[config.mk]
export PLATFORM = asap7
export DESIGN_NAME = en_sequencer
export DESIGN_NICKNAME = d
export VERILOG_FILES = /design/src/rtl/en_seq_pkg.sv /design/src/rtl/en_seq_cnt.sv /design/src/rtl/en_sequencer.sv
export SDC_FILE = /design/constraint.sdc
export NUM_CORES = 1
export LEC_CHECK = 0
export CAP_MARGIN = 20
export CORE_MARGIN = 1
export CORE_UTILIZATION = 40
export CORNER = BC
export CTS_CLUSTER_DIAMETER = 5
export DETAILED_ROUTE_END_ITERATION = 10
export DONT_BUFFER_PORTS = 1
export PLACE_DENSITY = 0.65
export SLEW_MARGIN = 20
export SYNTH_ARGS = -nofsm -noshare
export SYNTH_HDL_FRONTEND = slang
export SYNTH_SLANG_ARGS = --single-unit
[constraint.sdc]
# times in ps, capacitances in fF
create_clock -name clk100m -period 519 [get_ports clk100m]
set_input_delay 103.8 -clock clk100m [delete_from_list [all_inputs] [get_ports clk100m]]
set_output_delay 103.8 -clock clk100m [all_outputs]
set_load 10 [all_outputs]
[src/rtl/en_seq_pkg.sv]
// rtl/en_seq_pkg.sv - shared state encoding and default widths for the enable sequencer
package en_seq_pkg;

    localparam int CNT_W_DEF   = 32;
    localparam int BURST_W_DEF = 16;

    typedef enum logic [1:0] {
        IDLE = 2'd0,
        ON   = 2'd1,
        OFF  = 2'd2
    } state_t;

endpackage

[src/rtl/en_seq_cnt.sv]
// rtl/en_seq_cnt.sv - loadable phase down-counter with zero flag, shared by ON and OFF
module en_seq_cnt #(
    parameter int W = 32
) (
    input  logic         clk100m,
    input  logic         rstn,
    input  logic         load,
    input  logic [W-1:0] load_val,
    input  logic         dec,
    output logic         zero
);

    localparam logic [W-1:0] ONE = 1;

    logic [W-1:0] count;

    // Saturates at zero so a stray dec can never wrap into a huge phase.
    always_ff @(posedge clk100m or negedge rstn) begin
        if (!rstn) begin
            count <= '0;
        end else if (load) begin
            count <= load_val;
        end else if (dec && (count != '0)) begin
            count <= count - ONE;
        end
    end

    assign zero = (count == '0);

endmodule

[src/rtl/en_sequencer.sv]
// rtl/en_sequencer.sv - burst clock-enable sequencer (IDLE/ON/OFF); optional scope marker via EN_SEQUENCER_MARKER_EN
module en_sequencer
    import en_seq_pkg::*;
#(
    parameter int CNT_W   = CNT_W_DEF,
    parameter int BURST_W = BURST_W_DEF
) (
    input  logic               clk100m,
    input  logic               rstn,
    input  logic               start,
    input  logic               abort,
    input  logic [CNT_W-1:0]   cfg_on,
    input  logic [CNT_W-1:0]   cfg_off,
    input  logic [BURST_W-1:0] cfg_bursts,
`ifdef EN_SEQUENCER_MARKER_EN
    output logic               marker,
`endif
    output logic               en,
    output logic               busy,
    output logic               done,
    output logic [BURST_W-1:0] burst_cnt
);

    localparam logic [CNT_W-1:0]   CNT_ONE   = 1;
    localparam logic [BURST_W:0]   BURST_ONE = 1;

    state_t             state, state_d;
    logic [CNT_W-1:0]   on_q, off_q;
    logic [BURST_W-1:0] bursts_q;

    logic               accept, empty_cfg, more;
    logic [BURST_W:0]   burst_nxt;

    logic               cnt_load, cnt_dec, cnt_zero;
    logic [CNT_W-1:0]   cnt_val;
    logic               done_d, burst_inc;

    assign accept    = (state == IDLE) && start && !abort;
    assign empty_cfg = (cfg_on == '0) || (cfg_bursts == '0);
    assign burst_nxt = {1'b0, burst_cnt} + BURST_ONE;
    assign more      = burst_nxt < {1'b0, bursts_q};

    // The counter holds "remaining cycles minus one", so zero marks the last cycle of a phase.
    en_seq_cnt #(.W(CNT_W)) u_cnt (
        .clk100m  (clk100m),
        .rstn     (rstn),
        .load     (cnt_load),
        .load_val (cnt_val),
        .dec      (cnt_dec),
        .zero     (cnt_zero)
    );

    always_ff @(posedge clk100m or negedge rstn) begin
        if (!rstn) begin
            state     <= IDLE;
            en        <= 1'b0;
            done      <= 1'b0;
            burst_cnt <= '0;
            on_q      <= '0;
            off_q     <= '0;
            bursts_q  <= '0;
        end else begin
            state <= state_d;
            en    <= (state_d == ON);
            done  <= done_d;
            if (accept && !empty_cfg) begin
                on_q     <= cfg_on;
                off_q    <= cfg_off;
                bursts_q <= cfg_bursts;
            end
            if (accept) begin
                burst_cnt <= '0;
            end else if (burst_inc) begin
                burst_cnt <= burst_nxt[BURST_W-1:0];
            end
        end
    end

    always_comb begin
        state_d = state;
        case (state)
            IDLE: if (accept && !empty_cfg) state_d = ON;
            ON: begin
                if (abort) begin
                    state_d = IDLE;
                end else if (cnt_zero) begin
                    if (more) state_d = (off_q != '0) ? OFF : ON;
                    else      state_d = IDLE;
                end
            end
            OFF: begin
                if (abort)         state_d = IDLE;
                else if (cnt_zero) state_d = ON;
            end
            default: state_d = IDLE;
        endcase
    end

    always_comb begin
        cnt_load  = 1'b0;
        cnt_dec   = 1'b0;
        cnt_val   = '0;
        done_d    = 1'b0;
        burst_inc = 1'b0;
        case (state)
            IDLE: begin
                if (accept) begin
                    done_d   = empty_cfg;
                    cnt_load = !empty_cfg;
                    cnt_val  = cfg_on - CNT_ONE;
                end
            end
            ON: begin
                if (abort) begin
                    done_d = 1'b1;
                end else if (cnt_zero) begin
                    burst_inc = 1'b1;
                    if (more) begin
                        cnt_load = 1'b1;
                        cnt_val  = (off_q != '0) ? (off_q - CNT_ONE) : (on_q - CNT_ONE);
                    end else begin
                        done_d = 1'b1;
                    end
                end else begin
                    cnt_dec = 1'b1;
                end
            end
            OFF: begin
                if (abort) begin
                    done_d = 1'b1;
                end else if (cnt_zero) begin
                    cnt_load = 1'b1;
                    cnt_val  = on_q - CNT_ONE;
                end else begin
                    cnt_dec = 1'b1;
                end
            end
            default: ;
        endcase
    end

    assign busy = (state != IDLE);

`ifdef EN_SEQUENCER_MARKER_EN
    always_ff @(posedge clk100m or negedge rstn) begin
        if (!rstn) marker <= 1'b0;
        else       marker <= (state_d == ON) && !en;
    end
`endif

endmodule

# Yosys cells after proc, flatten, opt, wreduce, memory -nomap -nowiden
# Cells that the tools add are included.
# op_classes
n_div	0
reduce_logical	17
shift	0
n_mul	0
n_addsub	5
order_cmp	1
bitwise_logic	0
muxes	37
eq_ne	3
# ops
op	count
32-bit two-way mux	9
32-bit by 1-bit subtractor with 32-bit output (second input constant)	4
32-bit case mux with 3 select lines	1
32-bit zero test	2
32-bit nonzero test	2
16-bit two-way mux	2
16-bit by 1-bit adder with 17-bit output (second input constant)	1
17-bit by 16-bit less-than comparator with 1-bit output	1
16-bit zero test	1
1-bit two-way mux	15
2-bit two-way mux	7
1-bit case mux with 3 select lines	2
2-bit case mux with 3 select lines	1
2-bit nonzero test	3
2-bit by 1-bit equality test with 1-bit output (second input constant)	2
1-bit logical AND	4
2-bit equality test (second input constant)	1
1-bit zero test	2
2-bit zero test	1
2-bit OR reduction	1
1-bit logical OR	1
# word_totals
memories	0
latchBits	0
elab_cells	71
regBits	132
in_bits	84
rom_bits	0
ramBits	0
out_inout_bits	19

# Logic depth before layout (Yosys ltp)
# depth
ltp_word	7
ltp_mapped	13

# Hierarchy
# From an unflattened synthesis, not the netlist that was laid out.
# hier_totals
hier_cells	1071
area_unflattened_um2	147.797
# by_module_without_submodules
module	area_per_inst_um2	seq_area_each_um2	instances	cells_each
en_sequencer	112.047	37.529	1	818
en_seq_cnt	35.750	12.131	1	253

# Worst setup path before layout
# OpenSTA, ideal clock, no wires.
# synth_timing
kind	input-to-reg
from	input port cfg_on[4]
to	register u_cnt.count[12]
path_buffers	2
t_arrival_ps	416.6
cell_stages	12
slack_ps	87.5
path_cell_list	OR5x1 > OR5x1 > BUFx3 > OR3x1 > OR5x1 > OA33x2 > AND2x4 > OR3x1 > AO21x2 > BUFx6f > OAI21x1 > AO221x1
# synth_via
elab_chain_cells	6
elab_cells_between_ends	10
# synth_rtl
element	line	rtl
from (decl)	en_sequencer.sv:12	input logic [CNT_W-1:0] cfg_on,
branches (longest 6 deep; another with 32-bit by 1-bit subtractor with 32-bit output)	--	
to (signal assigned)	en_seq_cnt.sv:22	count <= load_val;
to (signal assigned)	en_seq_cnt.sv:24	count <= count - ONE;
to (decl)	en_seq_cnt.sv:15	logic [W-1:0] count;
# Several ways; the timed one is not identified.
# A chain may end at the register's enable or synchronous reset.

# Worst setup path after layout
# layout_timing
from	register burst_cnt[1]
to	register u_cnt.count[18]
# layout_via
elab_chain_cells	7
elab_cells_between_ends	12
# layout_rtl
element	line	rtl
from (decl)	en_sequencer.sv:21	output logic [BURST_W-1:0] burst_cnt
from (signal assigned)	en_sequencer.sv:74	burst_cnt <= burst_nxt[BURST_W-1:0];
16-bit by 1-bit adder with 17-bit output *	en_sequencer.sv:40	assign burst_nxt = {1'b0, burst_cnt} + BURST_ONE;
17-bit by 16-bit less-than comparator with 1-bit output *	en_sequencer.sv:41	assign more = burst_nxt < {1'b0, bursts_q};
32-bit two-way mux / 1-bit two-way mux (equally long branches)	en_sequencer.sv:118	if (more) begin
32-bit two-way mux / 1-bit two-way mux (equally long branches)	en_sequencer.sv:116	end else if (cnt_zero) begin
32-bit two-way mux / 1-bit two-way mux (equally long branches)	en_sequencer.sv:114	if (abort) begin
32-bit case mux with 3 select lines / 1-bit case mux with 3 select lines (equally long branches)	en_sequencer.sv:105	case (state)
32-bit two-way mux / 2-bit nonzero test (equally long branches)	--	
# Every way passes the cells marked *; elsewhere a longest branch is shown, timed or not.

==> results by group <==
Critical path
  • Critical path's slowest cell: OR5x1
  • CP bufs+invs: 0
  • CP Cell Sequence: OR5x1, OR3x1, OR2x2, AO33x2, OR4x1, OR4x1, OA22x2, AND2x2, AO222x2, AO221x1
  • Max incr delay on CP: ~62 ps
  • Setup CP Type: reg2reg
  • CP Capture Type: register
  • Worst-path fanout max: 22
  • CP most frequent cell: OR4x1
  • Top Family by Delay on Critical Path: simple AND/OR/NAND/NOR gates
  • Critical Path RT: roughly 580 ps
  • CP arrival: 506 ps
  • Critical Path Source Type: register

Timing
  • Final setup viols: 0
  • Setup tns final: 0 ps
  • Fin. Hold Viols: 0
  • Measured slew at the worst slew-check pin: between 200 and 250 ps
  • Post-layout minimum cycle time: 448 ps
  • Setup repair after global routing missed its margin: no
  • Clock Skew: 5.39 ps
  • Setup slack after layout: just over 70 ps
  • Slew margin rel.: 0.364
  • Slew Viols, Final: 0
  • Highest clock rate: 2230 MHz
  • Part of the cycle the worst path needs: 0.862

Placement
  • Port buffer count: 0
  • Placed wire-length estimate: 2200 µm
  • DP Area: around 140 µm²
  • Placer congestion estimate: 0.563
  • Worst slack, placed: ~38 ps
  • Placed cell count: 1198

Synth
  • Top cell type's share of synthesized area: 0.365
  • Yosys top cell by area: DFFASRHQNx1
  • Synth unique cells: 39
  • Asr flop ratio synth: 1.00
  • Main combinational cell family by area after synthesis: compound AO/OA/AOI/OAI gates
  • Xor/xnor share of the synthesized area: 0.118
  • Adder-Cell Fraction of Synth Area: 0.000966
  • Yosys reg bits: 131
  • Yosys warning total: 1
  • Synth Instances: roughly 980
  • Main area contributors after synthesis: DFFASRHQNx1 (37%), XNOR2x2 (10%), AO21x1 (9.5%), NOR2x1 (6.1%), AND3x1 (3.9%)
  • Top_reg_cell synth: DFFASRHQNx1
  • Simple-gate share of the synthesized area: 0.230
  • Seq/Total Area, Yosys: 0.365
  • Post-synth top cells: AO21x1 (147), DFFASRHQNx1 (131), NOR2x1 (95)
  • Mapped cell area: 136 µm²
  • Top-count cell post-synth: AO21x1
  • Compound-cell area share of the yosys netlist: 0.245
  • Post-synthesis average cell area: 0.139 µm²

Power and ir drop
  • Logic gate share of total power: 0.297
  • P_leak: roughly 80 nW
  • Sequential power share: 0.386
  • Switching power total: ~0.43 mW
  • Switching part of the total: 0.335
  • Clock power share: 0.317
  • PwrDens: 8680 nW/µm²
  • Max VDD drop: about 2700 µV
  • Internal: 0.852 mW

Die
  • Die width: just over 20 µm
  • Site Rows: 67
  • Starting Density: 0.409
  • Io pins: slightly above 100
  • Area of the die: 417 µm²
  • Die height: 20.4 µm
  • CORE AREA: ~330 µm²

Global routing
  • First-pass GRT wire length: 4660 µm
  • Number of global-route vias before repair: 8573
  • Total Routing Usage GR: 0.0896
  • GR Overflow Total: 0
  • Largest net degree at the start of global routing: 132

Finish
  • Fin nets: 1167
  • Area growth syn-to-layout: 8.63%
  • Final instance area: 148 µm²
  • Layout cell share with drive strength beyond 1: 0.241
  • Fin cells: 1230
  • Ant diodes: 0
  • Utilization after layout: 0.444

CTS
  • Worst-Skew Late Latency: 65 ps
  • CTS sink cnt: 131
  • CTS clk-pin slew, worst paths: 12 ps
  • Post-CTS Setup Repair Bufs: 0
  • Post-CTS Resized: 0
  • Root Driver: BUFx4
  • Clock Tree Buf Depth: 2
  • TritonCTS Buffers: 17
  • Post-cts hold buffer count: 0
  • CTS tree: done
  • Htree depth: 4

Detailed routing
  • WL per Instance: about 2.5 µm
  • Initial DRC Count: 248
  • Routed vias/inst: 7.84
  • Vias: 9639
  • Final Routed Wirelength: 3050 µm
  • DR pass1 iterations: 4
  • Remaining DRCs: 0
  • Post-DRT Antenna Nets: 0

Run status
  • Status: finished clean

Run
  • Number of max-cap violations: 0

Hold path
  • HP Class: in2async
[cell families after synthesis]
| logic type | count (synthesis) |
|---|---|
| AND/OR/NAND/NOR | 343 |
| AO/OA/AOI/OAI | 308 |
| flip-flops | 131 |
| XOR/XNOR | 100 |
| buffers and inverters | 92 |
| adder cells (fa/ha/maj) | 1 |
| other | 1 |
[area by class of cell]
type / count / area (µm²)
fillers: 1685 / 185
well taps: 134 / 3.91
repair buffers: 8 / 0.816
clock buffers: 22 / 4.16
clock inverters: 10 / 0.889
tie cells: 131 / 5.73
multi-input cells: 752 / 80.6
inverters: 42 / 1.84
flip-flops and latches: 131 / 49.7
[cell usage in the layout, fill, tap and decap left out, types with 16 or more instances in the layout]
| cell | Yosys | routed |
|---|---|---|
| AND2x2 | 39 | 39 |
| AND3x1 | 60 | 60 |
| AND4x1 | 34 | 34 |
| AO21x1 | 147 | 147 |
| AO221x1 | 16 | 16 |
| AO22x1 | 17 | 17 |
| AOI21x1 | 27 | 27 |
| BUFx10 | 0 | 16 |
| DFFASRHQNx1 | 131 | 131 |
| INVx1 | 42 | 42 |
| NAND2x1 | 29 | 29 |
| NOR2x1 | 95 | 95 |
| OA21x2 | 29 | 29 |
| OAI21x1 | 22 | 22 |
| OR2x2 | 23 | 23 |
| OR3x1 | 34 | 34 |
| TIEHIx1 | 1 | 131 |
| XNOR2x2 | 85 | 85 |
[metrics by stage]
step	total power [mW]	hold slack, ps
2_1_floorplan	0.842	42.1
3_3_place_gp	0.874	45.0
3_5_place_dp	0.878	44.8
4_1_cts	1.28	28.4
5_1_grt	1.32	22.0
6_report	1.28	25.5
[worst register-to-register path: cells and delay by family (launching register included)]
kind	cells	stage delay [ps]
compound gates	4	137
simple gates	6	250
flops	1	57
[worst paths after layout]
path | startpoint | slack, ps | cells past startpoint | end
max | burst_cnt[1] | 71 | 10 | u_cnt.count[18]
min | rstn | 26 | 0 | burst_cnt[12]
max reg2reg | burst_cnt[1] | 71 | 10 | u_cnt.count[18]
min reg2reg | burst_cnt[13] | 46 | 1 | burst_cnt[13]
max in group asynchronous | rstn | 431 | 0 | off_q[21]
min in group clk100m | cfg_off[4] | 39 | 1 | off_q[4]
[registers in the layout, summed over array words and instances, names as in the netlist]
name / flops
on_q: 32
done: 1
bursts_q: 16
burst_cnt: 16
off_q: 32
u_cnt.count: 32
state: 2
[power groups by stage]
stage	clock network, mW	registers [mW]	logic [mW]
3_3_place_gp	0	0.500	0.375
3_5_place_dp	0	0.500	0.378
5_1_grt	0.424	0.501	0.395
6_report	0.406	0.495	0.380
2_1_floorplan	0	0.485	0.357
4_1_cts	0.411	0.495	0.379
[metal layers]
| metal | GRT usage | wire, µm | vias up |
|---|---|---|---|
| M1 | - | - | 3592 |
| M2 | 0.209 | 1210 | 5444 |
| M3 | 0.172 | 1430 | 521 |
| M4 | 0.0334 | 302 | 82 |
| M5 | 0.0262 | 109 | 0 |
| M6 | 0 | 0 | 0 |
| M7 | 0 | 0 | - |
Note: power is estimated with default switching activity, not from simulation.
